**src/rtl/mmio_timer_pkg.sv**
```systemverilog
// Shared register map, CTRL/STATUS bit positions and CTRL layout for mmio_timer.
// Pure declarations: no latency, no flow control.
package mmio_timer_pkg;

    localparam int DIV_W = 8;

    // Byte offsets inside the 32-byte window
    localparam logic [4:0] REG_CTRL    = 5'h00;
    localparam logic [4:0] REG_STATUS  = 5'h04;
    localparam logic [4:0] REG_COUNT   = 5'h08;
    localparam logic [4:0] REG_COMPARE = 5'h0C;
    localparam logic [4:0] REG_COUNTH  = 5'h10;

    localparam int CTRL_EN      = 0;
    localparam int CTRL_IE      = 1;
    localparam int CTRL_AR      = 2;
    localparam int CTRL_DIV_LSB = 8;

    localparam int STATUS_PEND = 0;
    localparam int STATUS_EN   = 1;

    typedef struct packed {
        logic [DIV_W-1:0] div;
        logic             ar;
        logic             ie;
        logic             en;
    } ctrl_t;

    function automatic logic [31:0] ctrl_word(input ctrl_t c);
        logic [31:0] w;
        w                         = '0;
        w[CTRL_EN]                = c.en;
        w[CTRL_IE]                = c.ie;
        w[CTRL_AR]                = c.ar;
        w[CTRL_DIV_LSB +: DIV_W]  = c.div;
        return w;
    endfunction

endpackage

```
**src/rtl/mmio_timer_if.sv**
```systemverilog
// CPU data-bus / interrupt bundle between the core (master) and mmio_timer (slave).
// Loads answer combinationally; stores commit on the clock edge; no backpressure.
interface mmio_timer_if;
    logic        I_memrw;
    logic [31:0] I_address;
    logic [31:0] I_data;
    logic [31:0] O_data;
    logic        O_interrupt;

    modport master (output I_memrw, I_address, I_data, input  O_data, O_interrupt);
    modport slave  (input  I_memrw, I_address, I_data, output O_data, O_interrupt);
endinterface

```
**src/rtl/mmio_timer_prescaler.sv**
```systemverilog
// Prescaler: pulses tick once every div+1 cycles while enabled.
// tick is combinational from the pcnt flop; no backpressure.
module mmio_timer_prescaler
    import mmio_timer_pkg::*;
(
    input  logic             I_clk,
    input  logic             I_rst,
    input  logic             enable,
    input  logic [DIV_W-1:0] div,
    input  logic             clear,
    output logic             tick
);

    logic [DIV_W-1:0] pcnt;
    logic             wrap;

    assign wrap = (pcnt == div);
    assign tick = enable && wrap;

    always_ff @(posedge I_clk or negedge I_rst) begin
        if (!I_rst) begin
            pcnt <= '0;
        end else if (!enable || clear || wrap) begin
            pcnt <= '0;
        end else begin
            pcnt <= pcnt + DIV_W'(1);
        end
    end

endmodule

```
**src/rtl/mmio_timer.sv**
```systemverilog
// Memory-mapped prescaled 32-bit timer with compare-match interrupt (COUNTH via MMIO_TIMER_COUNTH_EN).
// Loads combinational (0 cycles), stores commit on the edge, interrupt registered.
// No backpressure: every bus access completes in the cycle it is presented.
module mmio_timer
    import mmio_timer_pkg::*;
#(
    parameter logic [31:0] BASE      = 32'h0001_0000,
    parameter logic [31:0] RESET_CMP = 32'hFFFF_FFFF
)
(
    input  logic         I_clk,
    input  logic         I_rst,
    mmio_timer_if.slave  bus
);

    logic        hit;
    logic [4:0]  reg_off;
    logic        wr;
    logic        wr_ctrl, wr_status, wr_count, wr_compare;
    logic        tick, match;
    ctrl_t       ctrl;
    logic        pend;
    logic [31:0] count, compare, counth_rd;
    logic        unused_addr_lsbs;

    assign hit              = (bus.I_address[31:5] == BASE[31:5]);
    assign reg_off          = {bus.I_address[4:2], 2'b00};
    assign unused_addr_lsbs = ^bus.I_address[1:0];
    assign wr               = bus.I_memrw && hit;
    assign wr_ctrl          = wr && (reg_off == REG_CTRL);
    assign wr_status        = wr && (reg_off == REG_STATUS);
    assign wr_count         = wr && (reg_off == REG_COUNT);
    assign wr_compare       = wr && (reg_off == REG_COMPARE);

    // A COUNT store restarts the prescale period along with the count
    mmio_timer_prescaler u_prescaler (
        .I_clk  (I_clk),
        .I_rst  (I_rst),
        .enable (ctrl.en),
        .div    (ctrl.div),
        .clear  (wr_count),
        .tick   (tick)
    );

    assign match = tick && (count == compare);

    always_ff @(posedge I_clk or negedge I_rst) begin
        if (!I_rst) begin
            ctrl <= '0;
        end else if (wr_ctrl) begin
            ctrl.en  <= bus.I_data[CTRL_EN];
            ctrl.ie  <= bus.I_data[CTRL_IE];
            ctrl.ar  <= bus.I_data[CTRL_AR];
            ctrl.div <= bus.I_data[CTRL_DIV_LSB +: DIV_W];
        end
    end

    always_ff @(posedge I_clk or negedge I_rst) begin
        if (!I_rst) begin
            count   <= '0;
            compare <= RESET_CMP;
            pend    <= 1'b0;
        end else begin
            if (wr_count)
                count <= bus.I_data;
            else if (tick)
                count <= (match && ctrl.ar) ? 32'd0 : count + 32'd1;

            if (wr_compare)
                compare <= bus.I_data;

            // Set beats write-1-to-clear in the same cycle
            if (match)
                pend <= 1'b1;
            else if (wr_status && bus.I_data[STATUS_PEND])
                pend <= 1'b0;
        end
    end

`ifdef MMIO_TIMER_COUNTH_EN
    logic [31:0] counth;
    logic        wr_counth;

    assign wr_counth = wr && (reg_off == REG_COUNTH);

    always_ff @(posedge I_clk or negedge I_rst) begin
        if (!I_rst) begin
            counth <= '0;
        end else if (wr_counth) begin
            counth <= bus.I_data;
        end else if (tick && !wr_count) begin
            if (match && ctrl.ar)
                counth <= '0;
            else if (count == 32'hFFFF_FFFF)
                counth <= counth + 32'd1;
        end
    end

    assign counth_rd = counth;
`else
    assign counth_rd = '0;
`endif

    always_comb begin
        bus.O_data = '0;
        if (hit) begin
            case (reg_off)
                REG_CTRL:    bus.O_data = ctrl_word(ctrl);
                REG_STATUS: begin
                    bus.O_data[STATUS_PEND] = pend;
                    bus.O_data[STATUS_EN]   = ctrl.en;
                end
                REG_COUNT:   bus.O_data = count;
                REG_COMPARE: bus.O_data = compare;
                REG_COUNTH:  bus.O_data = counth_rd;
                default:     bus.O_data = '0;
            endcase
        end
    end

    assign bus.O_interrupt = pend && ctrl.ie;

endmodule

```
**src/flat_wrapper.sv**
```systemverilog
// flat-port wrapper written by rule: the top's interface ports become plain ports
module mmio_timer_flat import mmio_timer_pkg::*;
#(
    parameter logic [31:0] BASE      = 32'h0001_0000,
    parameter logic [31:0] RESET_CMP = 32'hFFFF_FFFF
)
  (I_clk, I_rst, bus_I_memrw, bus_I_address, bus_I_data, bus_O_data, bus_O_interrupt);
  mmio_timer_if bus_i ();
  input  logic I_clk;
  input  logic I_rst;
  input wire logic [$bits(bus_i.I_memrw)-1:0] bus_I_memrw;
  input wire logic [$bits(bus_i.I_address)-1:0] bus_I_address;
  input wire logic [$bits(bus_i.I_data)-1:0] bus_I_data;
  output wire logic [$bits(bus_i.O_data)-1:0] bus_O_data;
  output wire logic [$bits(bus_i.O_interrupt)-1:0] bus_O_interrupt;
  assign bus_i.I_memrw = bus_I_memrw;
  assign bus_i.I_address = bus_I_address;
  assign bus_i.I_data = bus_I_data;
  assign bus_O_data = bus_i.O_data;
  assign bus_O_interrupt = bus_i.O_interrupt;
  mmio_timer #(.BASE(BASE), .RESET_CMP(RESET_CMP)) u_core (.I_clk(I_clk), .I_rst(I_rst), .bus(bus_i));
endmodule
```
**config.mk**
```make
export PLATFORM = asap7
export DESIGN_NAME = mmio_timer_flat
export DESIGN_NICKNAME = d
export VERILOG_FILES = /design/src/rtl/mmio_timer_pkg.sv /design/src/rtl/mmio_timer_if.sv /design/src/rtl/mmio_timer_prescaler.sv /design/src/rtl/mmio_timer.sv /design/src/flat_wrapper.sv
export SDC_FILE = /design/constraint.sdc
export NUM_CORES = 1
export LEC_CHECK = 0
export ABC_AREA = 1
export BUFFER_PORTS_ARGS = -buffer_cell BUFx2_ASAP7_75t_R
export CORE_UTILIZATION = 42
export CORNER = WC
export DETAILED_ROUTE_END_ITERATION = 7
export SYNTH_ARGS = -nofsm -noshare
export SYNTH_HDL_FRONTEND = slang
export SYNTH_HIERARCHICAL = 1
export SYNTH_MINIMUM_KEEP_SIZE = 0
export SYNTH_SLANG_ARGS = --single-unit
```
**constraint.sdc**
```tcl
# times in ps, capacitances in fF
create_clock -name I_clk -period 1020 [get_ports I_clk]
set_input_delay 0 -clock I_clk [delete_from_list [all_inputs] [get_ports I_clk]]
set_output_delay 0 -clock I_clk [all_outputs]
set_load 1 [all_outputs]
```
# == Word-level counts from Yosys, hierarchy flattened ==
# Index checks and enable logic that the tools add are counted.
# word_totals
ff_bits,84
output_inout_bits,33
input_bits,67
wordCells,41
# op_classes
addsub,2
n_mux,9
n_eq_ne,6
reduce_logical,16
# op_table
op,n
$mux W32,4
$pmux W30 S3,1
$add A32 B1 Y32 const B,1
$eq A32 B32 Y1,1
$eq A27 B12 Y1 const B,1
$logic_and A1 B1 Y1,10
$add A8 B1 Y8 const B,1
$eq A8 B8 Y1,1
$mux W8,1
$pmux W2 S4,1
$eq A3 B2 Y1 const B,2
$logic_not A5 Y1,1
$reduce_bool A2 Y1,2
$eq A3 B1 Y1 const B,1
$logic_or A1 B1 Y1,2
$mux W1,2
$logic_not A1 Y1,1

# == Logic depth before layout (Yosys ltp) ==
# Gate-level depths: netlist of run 1.
# logic_depth
word_depth,7
ltp_mapped,16
ltp_nobuf,14

# == Cells and area by module ==
# The synthesis of run 1 kept the hierarchy.
# by_module_without_submodules
mod,area_per_inst_um2,seq_area_each_um2,cells_per_inst,instances
mmio_timer,102.279,28.810,816,1
mmio_timer_prescaler,8.471,3.033,59,1

# == Worst setup path before layout of run 1 ==
# OpenSTA, ideal clock, no wires.
# synth_timing
kind,flip-flop to flip-flop
startpoint,register u_core.u_prescaler.pcnt[0]
endpoint,register u_core.count[0]
period_less_slack_ps,575.9
n_path_buf,2
arrival_ps,537.5
path_stages_with_launch,16
required_time_ps,981.6
setup_ps,38.4
slack_ps,444.1
cell_sequence,DFFASRHQNx1 > XNOR2x2 > NOR2x1 > NAND2x1 > NOR3x1 > BUFx3 > INVx3 > NOR2x1 > NAND3x1 > NOR2x1 > NAND2x1 > NOR2x1 > AOI21x1 > BUFx6f > NAND2x1 > AOI21x1
# synth_between
elab_chain_len,7
word_cells_on_any_way,8
cone_classes,1 x eq/ne; 3 x mux; 4 x reduce/logical
# synth_rtl
element,line,text
from (decl),mmio_timer_prescaler.sv:14,logic [DIV_W-1:0] pcnt;
from (signal assigned),mmio_timer_prescaler.sv:26,pcnt <= pcnt + DIV_W'(1);
$eq A8 B8 Y1 (*),mmio_timer_prescaler.sv:17,assign wrap = (pcnt == div);
$logic_and A1 B1 Y1 (*),mmio_timer_prescaler.sv:18,assign tick = enable && wrap;
via u_core.tick,mmio_timer.sv:20,"logic tick, match;"
$logic_and A1 B1 Y1,mmio_timer.sv:45,assign match = tick && (count == compare);
$logic_and A1 B1 Y1,mmio_timer.sv:67,count <= (match && ctrl.ar) ? 32'd0 : count + 32'd1;
$mux W32,mmio_timer.sv:67,
$mux W32,mmio_timer.sv:66,else if (tick)
$mux W32,mmio_timer.sv:64,if (wr_count)
to (signal assigned),mmio_timer.sv:65,count <= bus.I_data;
to (signal assigned),mmio_timer.sv:67,
to (decl),mmio_timer.sv:23,"logic [31:0] count, compare, counth_rd;"
# Mark *: on every way through the listed nets, which the timed path passes. The rest lies on a longest branch. The select of a mux whose other input is x is not followed.
# A chain may end at the register's enable or synchronous reset.

# == Worst setup path after layout of run 1 ==
# layout_timing
startpoint,register u_core.u_prescaler.pcnt[0]
endpoint,register u_core.count[20]
# The elaborated chain is that of the path after synthesis.

==> results.sh, run 1 <==
export IMPL_grt_max_degree=55
export IMPL_m4_wirelength_um=184
export IMPL_grt_usage_pct=9.67
export IMPL_finalPower_mw=0.106
export IMPL_cp_end_kind="register"
export IMPL_synthTopCellsByArea="DFFASRHQNx1_ASAP7_75t_R 29%, NOR2x1_ASAP7_75t_R 11%, AOI21x1_ASAP7_75t_R 8.2%"
export IMPL_initial_cell_density_of_the_core_pct=42.9
export IMPL_synth_flop_cell="DFFASRHQNx1_ASAP7_75t_R"
export IMPL_detailed_place_hpwl_mm=1.82
export IMPL_fmaxAchievable_ghz=1.26
export IMPL_timing_reg2reg_setup_slack_ps=227
export IMPL_power_density_nw_per_um2=829
export IMPL_p_sw_mw=0.0383
export IMPL_first_global_vias=7706
export IMPL_antenna_violating_nets_remaining=0
export IMPL_worst_setup_path_startpoint="u_core/u_prescaler/pcnt[0]$_DFF_PN0_"
export IMPL_portion_of_the_post_synthesis_area_used_by_sequential_elements_pct=28.8
export IMPL_cp_data_arrival_time_ps=855
export IMPL_path_class="register to register"
export IMPL_worstPathRequired_ps=1082
export IMPL_period_minus_slack_ps=793
export IMPL_chipHeight_um=18.2
export IMPL_htree_num_levels=3
export IMPL_timing_slew_headroom_pct=24.3
export IMPL_synthDominantAreaCellType="DFFASRHQNx1_ASAP7_75t_R"
export IMPL_postCtsSetupRepairBufs=0
export IMPL_drive_gt1_share_pct=26.5
export IMPL_routed_via_count=8212
export IMPL_worstPathMaxFanout=20
export IMPL_area_growth_synth_to_final_pct=15.9
export IMPL_reg_to_reg_start="u_core/u_prescaler/pcnt[0]$_DFF_PN0_"
export IMPL_final_core_utilization_pct=49.7
export IMPL_fp_dieArea_um2=333
export IMPL_ctsRootBufferMaster="BUFx4_ASAP7_75t_R"
export IMPL_cts_sinks=84
export IMPL_routed_wirelength_mm=2.60
export IMPL_worst_tran_pin_value_ps=242
export IMPL_cp_start_kind="register"
export IMPL_path_clk_slew_ps=44
export IMPL_synth_cell_types=32
export IMPL_synth_cell_area_um2=111
export IMPL_power_internal_mw=0.0667
export IMPL_cts_tree="built"
export IMPL_vias_per_cell=6.75
export IMPL_pwr_share_comb_pct=16.6
export IMPL_fin_setup_tns_ps=0
export IMPL_cap_violations=0
export IMPL_syn_area_per_cell_um2=0.127
export IMPL_placer_congestion=0.559
export IMPL_post_synth_most_frequent_cells="138 x NOR2x1_ASAP7_75t_R, 132 x INVx1_ASAP7_75t_R, 84 x DFFASRHQNx1_ASAP7_75t_R"
export IMPL_core_area_um2=258
export IMPL_drtPass1Iterations=4
export IMPL_static_leakage_power_nw=1480
export IMPL_cts_inserted_buffers=9
export IMPL_clock_tree_buffer_depth=2
export IMPL_synth_cells=875
export IMPL_setup_viol=0
export IMPL_p_sw_share_pct=36.0
export IMPL_gr_total_overflow=0
export IMPL_ir_drop_uv=590
export IMPL_setup_repair_after_global_routing_missed_its_margin="no"
export IMPL_m3WireLength_mm=1.34
export IMPL_yosys_cell_count_top_type="NOR2x1_ASAP7_75t_R"
export IMPL_hold_class="input port to async pin"
export IMPL_fin_nets=1162
export IMPL_finClkSkew_ps=8.34
export IMPL_placement_io_buffers=97
export IMPL_period_share_pct=77.7
export IMPL_synth_ff_latch_count=84
export IMPL_remaining_drc_errors=0
export IMPL_routedWlPerCell_um=2.13
export IMPL_finalMaxSlewViolations=0
export IMPL_p_clk_share_pct=44.8
export IMPL_routedLengthm2_mm=1.01
export IMPL_post_place_ws_ps=235
export IMPL_postSynth_asyncResetShare_pct=100
export IMPL_global_route_wire_length_before_repair_mm=4.01
export IMPL_floorplan_io_pins=100
export IMPL_dieWidth_um=18.2
export IMPL_first_iter_violations=101
export IMPL_hold_viol_final=0
export IMPL_setup_ws_ps=227
export IMPL_placement_rows=59
export IMPL_antenna_cells_inserted=0
export IMPL_seq_power_share_pct=38.6
export IMPL_result_of_the_run="completed"
export IMPL_synth_top_cell_area_share_pct=28.8
export IMPL_worstSkewPairLatency_ps=97
export IMPL_ys_warn_count=34
[critical path, cell delays in order (launching register included)]
cell,delay [ps]
DFFASRHQNx1_ASAP7_75t_R,127
XNOR2x2_ASAP7_75t_R,58
NOR2x1_ASAP7_75t_R,18
NAND2x1_ASAP7_75t_R,27
NOR3x1_ASAP7_75t_R,90
INVx3_ASAP7_75t_R,100
NOR2x1_ASAP7_75t_R,41
NAND3x1_ASAP7_75t_R,36
NOR2x1_ASAP7_75t_R,22
NAND2x1_ASAP7_75t_R,20
NOR2x1_ASAP7_75t_R,20
AOI21x1_ASAP7_75t_R,24
BUFx2_ASAP7_75t_R,101
NAND2x1_ASAP7_75t_R,33
AOI21x1_ASAP7_75t_R,24
[cell families (layout without fill, tap and decap cells)]
family	Yosys count	after routing	synth area share (%)
simple gates	342	342	30.8
compound gates	209	209	23.1
other cells	2	84	0.0790
buf+inv	180	322	8.87
flops	84	84	28.8
xor+xnor	58	58	8.41
[layout by cell type, fill, tap and decap left out, drive strengths merged]
master / Yosys / layout
NOR2: 141 / 141
AND5: 1 / 1
AO32: 2 / 2
NOR3: 41 / 41
AND4: 6 / 6
INV: 133 / 136
AO21: 53 / 53
DFFASRHQN: 84 / 84
AND2: 37 / 37
OAI22: 2 / 2
OR4: 3 / 3
NAND2: 82 / 82
BUF: 47 / 186
AOI221: 2 / 2
AOI211: 33 / 33
XNOR2: 28 / 28
NAND3: 10 / 10
OR3: 3 / 3
AND3: 18 / 18
AOI22: 5 / 5
XOR2: 30 / 30
OAI21: 4 / 4
AOI21: 78 / 78
TIEHI: 2 / 84
AO22: 30 / 30
[per-layer routing]
metal  part of all wire (%)  GRT usage [%]  up-vias
M7                        0              0        -
M6                        0              0        0
M5                      2.5           1.90        0
M4                      7.1           1.87       69
M3                       52           20.9      371
M2                       39           22.2     4592
M1                        -              -     3180
[power groups by stage]
| stage | Clock (mW) | Combinational, mW | Sequential [mW] |
|---|---|---|---|
| 6_report | 0.0477 | 0.0177 | 0.0411 |
| 5_1_grt | 0.0506 | 0.0187 | 0.0410 |
| 4_1_cts | 0.0482 | 0.0176 | 0.0411 |
| 3_5_place_dp | 0 | 0.0144 | 0.0425 |
| 3_3_place_gp | 0 | 0.0144 | 0.0425 |
| 2_1_floorplan | 0 | 0.00760 | 0.0425 |
[layout make-up]
type,instances,area [um^2]
fillers,1525,130
multi-input cells,609,69.0
flip-flops and latches,84,31.8
repair buffers,174,12.9
inverters,133,5.88
tie cells,84,3.67
well taps,118,3.44
clock buffers,12,1.34
clock inverters,3,0.262
[sequential cells by signal (all words and copies together), names as in the netlist]
| name | count |
|---|---|
| u_core/u_prescaler/pcnt | 8 |
| u_core/count | 32 |
| u_core/ctrl | 11 |
| u_core/compare | 32 |
| u_core/pend | 1 |
[path summary, 6_finish.rpt]
check	end	cells past startpoint
worst max-delay path	u_core/count[20]$_DFFE_PN0P_	14
worst min-delay path	u_core/count[23]$_DFFE_PN0P_	5
worst max register to register	u_core/count[20]$_DFFE_PN0P_	14
worst min register to register	u_core/ctrl[3]$_DFFE_PN0P_	2
max in group asynchronous	u_core/compare[4]$_DFFE_PN1P_	5
min in group I_clk	u_core/ctrl[1]$_DFFE_PN0P_	5
[timing repair]
action / in CTS / in global routing
endpoints found under the setup margin: 0 / 0
hold endpoints to repair: 106 / 0
hold buffers: 63 / 0
[per-stage QoR]
step / cell area [um^2] / hold slack [ps] / instances
after floorplan: 114 / -42.8 / 957
after global placement: 122 / 39.6 / 1139
after detailed placement: 122 / 37.7 / 1139
after CTS: 128 / 0.111 / 1217
after global routing: 128 / 0.372 / 1217
final: 128 / 2.91 / 1217
Note: power is estimated with default switching activity, not from simulation.
==> run 2, diff against run 1 <==
==> constraint.sdc (replaced) <==
# times in ps, capacitances in fF
create_clock -name I_clk -period 770 [get_ports I_clk]
set_input_delay 0 -clock I_clk [delete_from_list [all_inputs] [get_ports I_clk]]
set_output_delay 0 -clock I_clk [all_outputs]
set_load 1 [all_outputs]
==> run 2 against run 1 <==
Effect of this change: sequential power up 32%; global-route usage about the same; clock skew rose by 1.5 ps; combinational power is 31% higher; maximum frequency is 27% higher; first-iteration DRC count up 48%; cell area rose by 0.40%; critical path type unchanged; critical endpoint is now u_core/count[15]$_DFFE_PN0P_; largest power group unchanged; highest routed layer unchanged.
==> results.sh, run 2 (synthesized netlist as in run 1, its figures left out) <==
export IMPL_placer_congestion=0.570
export IMPL_routed_via_count=8289
export IMPL_postCtsSetupRepairBufs=0
export IMPL_fin_nets=1166
export IMPL_cts_sinks=84
export IMPL_htree_num_levels=3
export IMPL_timing_slew_headroom_pct=29.9
export IMPL_setup_repair_after_global_routing_missed_its_margin="no"
export IMPL_fmaxAchievable_ghz=1.61
export IMPL_first_global_vias=8028
export IMPL_power_density_nw_per_um2=1120
export IMPL_global_route_wire_length_before_repair_mm=4.05
export IMPL_reg_largest_list="u_core/compare (32), u_core/count (32), u_core/ctrl (11)"
export IMPL_finClkSkew_ps=9.82
export IMPL_detailed_place_hpwl_mm=1.84
export IMPL_antenna_cells_inserted=0
export IMPL_p_sw_share_pct=36.3
export IMPL_period_share_pct=80.9
export IMPL_cap_violations=0
export IMPL_period_minus_slack_ps=623
export IMPL_cts_tree="built"
export IMPL_remaining_drc_errors=0
export IMPL_worstPathRequired_ps=835
export IMPL_path_class="register to register"
export IMPL_layout_cells_most_common_list="170 x BUFx2_ASAP7_75t_R, 138 x NOR2x1_ASAP7_75t_R, 131 x INVx1_ASAP7_75t_R"
export IMPL_dieWidth_um=18.2
export IMPL_m3WireLength_mm=1.34
export IMPL_core_area_um2=258
export IMPL_num_fill_cells=1482
export IMPL_drtPass1Iterations=4
export IMPL_clock_tree_buffer_depth=2
export IMPL_first_iter_violations=149
export IMPL_p_sw_mw=0.0523
export IMPL_placement_rows=59
export IMPL_fin_setup_tns_ps=0
export IMPL_chipHeight_um=18.2
export IMPL_result_of_the_run="completed"
export IMPL_cp_start_kind="register"
export IMPL_area_growth_synth_to_final_pct=16.4
export IMPL_cp_end_kind="register"
export IMPL_power_internal_mw=0.0901
export IMPL_path_clk_slew_ps=43
export IMPL_hold_class="input port to register"
export IMPL_m4_wirelength_um=193
export IMPL_static_leakage_power_nw=1490
export IMPL_routedWlPerCell_um=2.12
export IMPL_routed_wirelength_mm=2.59
export IMPL_final_common_cell="BUFx2_ASAP7_75t_R"
export IMPL_setup_viol=0
export IMPL_seq_power_share_pct=37.8
export IMPL_routedLengthm2_um=988
export IMPL_fp_dieArea_um2=333
export IMPL_initial_cell_density_of_the_core_pct=42.9
export IMPL_antenna_violating_nets_remaining=0
export IMPL_grt_usage_pct=9.71
export IMPL_p_clk_share_pct=46.2
export IMPL_finalMaxSlewViolations=0
export IMPL_ctsRootBufferMaster="BUFx4_ASAP7_75t_R"
export IMPL_gr_total_overflow=0
export IMPL_ir_drop_uv=866
export IMPL_cts_inserted_buffers=9
export IMPL_vias_per_cell=6.78
export IMPL_cp_data_arrival_time_ps=688
export IMPL_pwr_share_comb_pct=16.1
export IMPL_floorplan_io_pins=100
export IMPL_cts_hold_buffers=64
export IMPL_worstPathMaxFanout=21
export IMPL_hold_viol_final=0
export IMPL_finalPower_mw=0.144
export IMPL_placement_io_buffers=97
export IMPL_drive_gt1_share_pct=26.8
export IMPL_grt_max_degree=46
export IMPL_final_core_utilization_pct=49.9
export IMPL_worstSkewPairLatency_ps=100
export IMPL_worst_tran_pin_value_ps=224
run 2: changes by cell type in the layout (fill, tap and decap cells not counted):
cell | previous run | this run
BUFx10_ASAP7_75t_R | 0 | 1
BUFx2_ASAP7_75t_R | 167 | 170
BUFx5_ASAP7_75t_R | 2 | 3
BUFx6f_ASAP7_75t_R | 1 | 0
INVx6_ASAP7_75t_R | 0 | 1
run 2: area by class of cell:
type / count / area, um^2 / share of cell area, %
clock buffers: 12 / 1.37 / 1.06
clock inverters: 4 / 0.379 / 0.294
inverters: 133 / 5.88 / 4.56
multi-input cells: 609 / 69.0 / 53.5
flip-flops and latches: 84 / 31.8 / 24.7
well taps: 118 / 3.44 / 2.67
tie cells: 84 / 3.67 / 2.85
repair buffers: 178 / 13.3 / 10.3
run 2: final timing paths:
path	startpoint	endpoint	slack, ps	cells past startpoint
worst max-delay path	u_core/u_prescaler/pcnt[0]$_DFF_PN0_	u_core/count[15]$_DFFE_PN0P_	147	14
worst min-delay path	bus_I_data[31]	u_core/compare[31]$_DFFE_PN1P_	3	5
worst max register to register	u_core/u_prescaler/pcnt[0]$_DFF_PN0_	u_core/count[15]$_DFFE_PN0P_	147	14
worst min register to register	u_core/ctrl[5]$_DFFE_PN0P_	u_core/ctrl[5]$_DFFE_PN0P_	109	2
max in group asynchronous	I_rst	u_core/compare[14]$_DFFE_PN1P_	658	5
min in group asynchronous	I_rst	u_core/count[25]$_DFFE_PN0P_	10	5
run 2: power by group through the flow:
stage	combinational, mW	sequential [mW]	clock, mW
4_1_cts	0.0231	0.0543	0.0673
3_5_place_dp	0.0187	0.0562	0
5_1_grt	0.0245	0.0543	0.0701
2_1_floorplan	0.00968	0.0562	0
6_report	0.0231	0.0543	0.0664
3_3_place_gp	0.0187	0.0562	0
run 2: stage by stage:
step	hold WS, ps	worst slack, ps	instances	instance area [um^2]
after floorplan	-42.8	194	957	114
after CTS	0.133	143	1221	129
after detailed placement	51.3	149	1141	122
after global routing	0.481	117	1222	129
final	2.75	147	1222	129
after global placement	53.4	155	1141	122
run 2: layer usage:
metal	part of all wire [%]	global-route usage [%]	vias up
M5	2.8	2.16	0
M7	0	0	-
M1	-	-	3189
M3	52	21.2	386
M4	7.4	1.85	80
M2	38	21.8	4634
M6	0	0	0
run 2: critical path: stages, from the launching register on:
cell and delay [ps]:
DFFASRHQNx1_ASAP7_75t_R 126, XNOR2x2_ASAP7_75t_R 58, NOR2x1_ASAP7_75t_R 18, NAND2x1_ASAP7_75t_R 29, NOR3x1_ASAP7_75t_R 37, INVx3_ASAP7_75t_R 18
NOR2x1_ASAP7_75t_R 20, NAND3x1_ASAP7_75t_R 31, NOR2x1_ASAP7_75t_R 21, NAND2x1_ASAP7_75t_R 20, NOR2x1_ASAP7_75t_R 20, AOI21x1_ASAP7_75t_R 23
BUFx2_ASAP7_75t_R 107, NAND2x1_ASAP7_75t_R 35, AOI21x1_ASAP7_75t_R 24
==> run 3, diff against run 2 <==
--- a/config.mk
+++ b/config.mk
@@ -5,7 +5,7 @@
 export SDC_FILE = /design/constraint.sdc
 export NUM_CORES = 1
 export LEC_CHECK = 0
-export ABC_AREA = 1
+export ABC_AREA = 0
 export BUFFER_PORTS_ARGS = -buffer_cell BUFx2_ASAP7_75t_R
 export CORE_UTILIZATION = 42
 export CORNER = WC
==> constraint.sdc (replaced) <==
# times in ps, capacitances in fF
create_clock -name I_clk -period 603 [get_ports I_clk]
set_input_delay 0 -clock I_clk [delete_from_list [all_inputs] [get_ports I_clk]]
set_output_delay 0 -clock I_clk [all_outputs]
set_load 1 [all_outputs]
==> run 3 against run 2 <==
Effect of this change: area after synthesis decreased by 17%; via count shrank 4.1%; clock skew shrank 3.0 ps; total power is 42% higher; maximum frequency grew 5.4%; sequential share of layout area up 2.7 points; combinational power rose by 32%; register-to-register slack worse by 140 ps; clock-buffer cell count decreased by 1; global-route usage is 0.75 points higher; critical path depth decreased by 4; synthesized cell count fell by 23%; largest cell class unchanged; highest routed layer unchanged.
==> results.sh, run 3 <==
export IMPL_fin_nets=1055
export IMPL_cap_violations=0
export IMPL_hold_path_cell_count=5
export IMPL_hold_class="input port to register"
export IMPL_timing_slew_headroom_pct=32.3
export IMPL_ctsRootBufferMaster="BUFx4_ASAP7_75t_R"
export IMPL_hold_viol_final=0
export IMPL_detailed_place_hpwl_mm=1.74
export IMPL_path_cells="XOR2x2 -> AND4x1 -> AND3x1 -> INVx2 -> AO21x1 -> OR5x1 -> OR5x1 -> BUFx2 -> AND4x1 -> OA22x2"
export IMPL_cts_inserted_buffers=9
export IMPL_gr_total_overflow=0
export IMPL_synth_cell_area_um2=92.1
export IMPL_footprint_of_the_multi_input_gates_um2=53.9
export IMPL_path_clk_slew_ps=39
export IMPL_timing_reg2reg_setup_slack_ps=12
export IMPL_routedWlPerCell_um=2.22
export IMPL_worstPathMaxFanout=5
export IMPL_max_stage_delay_ps=116
export IMPL_grt_usage_pct=10.5
export IMPL_timing_critical_path_max_delay_family="simple AND/OR/NAND/NOR gates"
export IMPL_floorplan_io_pins=100
export IMPL_worst_tran_pin_value_ps=217
export IMPL_syn_area_per_cell_um2=0.136
export IMPL_worstPathBufferInverterCount=2
export IMPL_drive_gt1_share_pct=44.2
export IMPL_ys_warn_count=34
export IMPL_area_share_of_and_or_nand_nor_cells_after_synthesis_pct=27.0
export IMPL_placer_congestion=0.608
export IMPL_finalMaxSlewViolations=0
export IMPL_drtPass1Iterations=4
export IMPL_postSynth_asyncResetShare_pct=100
export IMPL_reg_to_reg_start="u_core/u_prescaler/pcnt[6]$_DFF_PN0_"
export IMPL_global_route_wire_length_before_repair_mm=3.79
export IMPL_portion_of_the_post_synthesis_area_used_by_sequential_elements_pct=34.6
export IMPL_cts_sinks=84
export IMPL_min_delay_start="bus_I_data[20]"
export IMPL_synth_cells=676
export IMPL_htree_num_levels=3
export IMPL_vias_per_cell=7.24
export IMPL_routed_wirelength_mm=2.44
export IMPL_static_leakage_power_nw=1520
export IMPL_synth_xor_xnor_area_share_pct=7.66
export IMPL_initial_cell_density_of_the_core_pct=42.9
export IMPL_cp_start_kind="register"
export IMPL_period_minus_slack_ps=591
export IMPL_worstSkewPairLatency_ps=95
export IMPL_synth_ff_latch_count=84
export IMPL_yosys_cell_count_top_type="DFFASRHQNx1_ASAP7_75t_R"
export IMPL_postCtsSetupRepairBufs=0
export IMPL_setup_repair_after_global_routing_missed_its_margin="no"
export IMPL_dieWidth_um=16.8
export IMPL_synthDominantAreaCellType="DFFASRHQNx1_ASAP7_75t_R"
export IMPL_synth_comb_area_leader="simple AND/OR/NAND/NOR gates"
export IMPL_cts_hold_buffers=128
export IMPL_synth_top_cell_area_share_pct=34.6
export IMPL_power_density_nw_per_um2=1760
export IMPL_remaining_drc_errors=0
export IMPL_area_growth_synth_to_final_pct=26.2
export IMPL_placement_io_buffers=97
export IMPL_r2r_worst_path_cells=10
export IMPL_synth_compound_area_share_pct=23.9
export IMPL_worstPathRequired_ps=692
export IMPL_finClkSkew_ps=6.78
export IMPL_reg_largest_list="u_core/compare (32), u_core/count (32), u_core/ctrl (11)"
export IMPL_layout_cells_most_common_list="268 x BUFx2_ASAP7_75t_R, 84 x DFFASRHQNx1_ASAP7_75t_R, 84 x TIEHIx1_ASAP7_75t_R"
export IMPL_clock_tree_buffer_depth=2
export IMPL_final_common_cell="BUFx2_ASAP7_75t_R"
export IMPL_synth_flop_cell="DFFASRHQNx1_ASAP7_75t_R"
export IMPL_setup_viol=0
export IMPL_cts_tree="built"
export IMPL_synthAdderAreaFrac_pct=0
export IMPL_first_iter_violations=208
export IMPL_worst_hold_path_endpoint="u_core/count[20]$_DFFE_PN0P_"
export IMPL_r2r_end="u_core/count[19]$_DFFE_PN0P_"
export IMPL_antenna_cells_inserted=0
export IMPL_core_area_um2=215
export IMPL_synthTopCellsByArea="DFFASRHQNx1_ASAP7_75t_R 35%, XOR2x2_ASAP7_75t_R 5.6%, NAND2x1_ASAP7_75t_R 5.1%"
export IMPL_final_hold_worst_slack_ps=4.65
export IMPL_synth_cell_types=38
export IMPL_first_global_vias=7306
export IMPL_cp_end_kind="register"
export IMPL_fin_setup_tns_ps=0
export IMPL_antenna_violating_nets_remaining=0
export IMPL_routed_via_count=7949
export IMPL_fp_dieArea_um2=283
export IMPL_register_area_um2=31.8
export IMPL_grt_max_degree=65
export IMPL_post_synth_most_frequent_cells="84 x DFFASRHQNx1_ASAP7_75t_R, 54 x NAND2x1_ASAP7_75t_R, 48 x BUFx2_ASAP7_75t_R"
export IMPL_path_class="register to register"
export IMPL_worst_path_max_delay_cell="DFFASRHQNx1_ASAP7_75t_R"
export IMPL_chipHeight_um=16.8
export IMPL_ir_drop_uv=752
export IMPL_period_share_pct=98.1
export IMPL_cp_data_arrival_time_ps=680
export IMPL_result_of_the_run="completed"
export IMPL_placement_rows=54
export IMPL_fmaxAchievable_ghz=1.69
export IMPL_num_fill_cells=1166
## run 3: layout make-up
cell class	instances	area share (%)
Inverter	46	1.74
Clock buffer	11	1.00
Timing Repair Buffer	274	17.5
Tap cell	108	2.71
Tie cell	84	3.16
Multi-Input combinational cell	489	46.4
Sequential cell	84	27.4
Clock inverter	2	0.138
## run 3: metal layers
metal | vias to the layer above | track usage [%] | wire length (um)
M5 | 0 | 2.15 | 45
M7 | - | 0 | 0
M4 | 51 | 1.75 | 251
M1 | 2947 | - | -
M2 | 4401 | 25.8 | 959
M3 | 550 | 21.2 | 1180
M6 | 0 | 0 | 0
## run 3: stage by stage
stage,power [mW],setup slack [ps],cell area (um^2),utilization (%),instances
after CTS,0.205,15.6,116,54.0,1097
after floorplan,0.116,14.3,95.7,-,758
final,0.205,11.6,116,54.1,1098
after detailed placement,0.128,25.3,105,49.1,956
after global routing,0.211,1.02,116,54.1,1098
after global placement,0.128,28.9,105,49.1,956
## run 3: report_power, final
part / switching (mW) / internal, mW
Sequential: 0.00000318 / 0.103
Combinational: 0.0150 / 0.0141
Clock: 0.0435 / 0.0279
Total: 0.0586 / 0.145
## run 3: worst max-delay path by stage
stage / startpoint / end / slack (ps) / cells past startpoint
4_1_cts: u_core/u_prescaler/pcnt[6]$_DFF_PN0_ / u_core/count[0]$_DFFE_PN0P_ / 16 / 10
5_1_grt: u_core/u_prescaler/pcnt[6]$_DFF_PN0_ / u_core/count[0]$_DFFE_PN0P_ / 1 / 10
3_5_place_dp: u_core/u_prescaler/pcnt[6]$_DFF_PN0_ / u_core/count[22]$_DFFE_PN0P_ / 25 / 10
3_3_place_gp: u_core/u_prescaler/pcnt[6]$_DFF_PN0_ / u_core/count[0]$_DFFE_PN0P_ / 29 / 10
2_1_floorplan: u_core/u_prescaler/pcnt[0]$_DFF_PN0_ / u_core/count[10]$_DFFE_PN0P_ / 14 / 10
6_report: u_core/u_prescaler/pcnt[6]$_DFF_PN0_ / u_core/count[19]$_DFFE_PN0P_ / 12 / 10
## run 3: cells by family (layout without fill, tap and decap cells)
| logic type | count (synthesis) | after routing |
|---|---|---|
| AO/OA/AOI/OAI | 182 | 182 |
| XOR/XNOR | 44 | 44 |
| buffers and inverters | 101 | 333 |
| flip-flops | 84 | 84 |
| other | 2 | 84 |
| AND/OR/NAND/NOR | 263 | 263 |
## run 3: worst register-to-register path: cells and delay by family (launching register included)
family / cells / stage delay (ps)
flip-flops: 1 / 116
XOR/XNOR: 1 / 65
buffers and inverters: 2 / 64
AO/OA/AOI/OAI: 2 / 80
AND/OR/NAND/NOR: 5 / 260
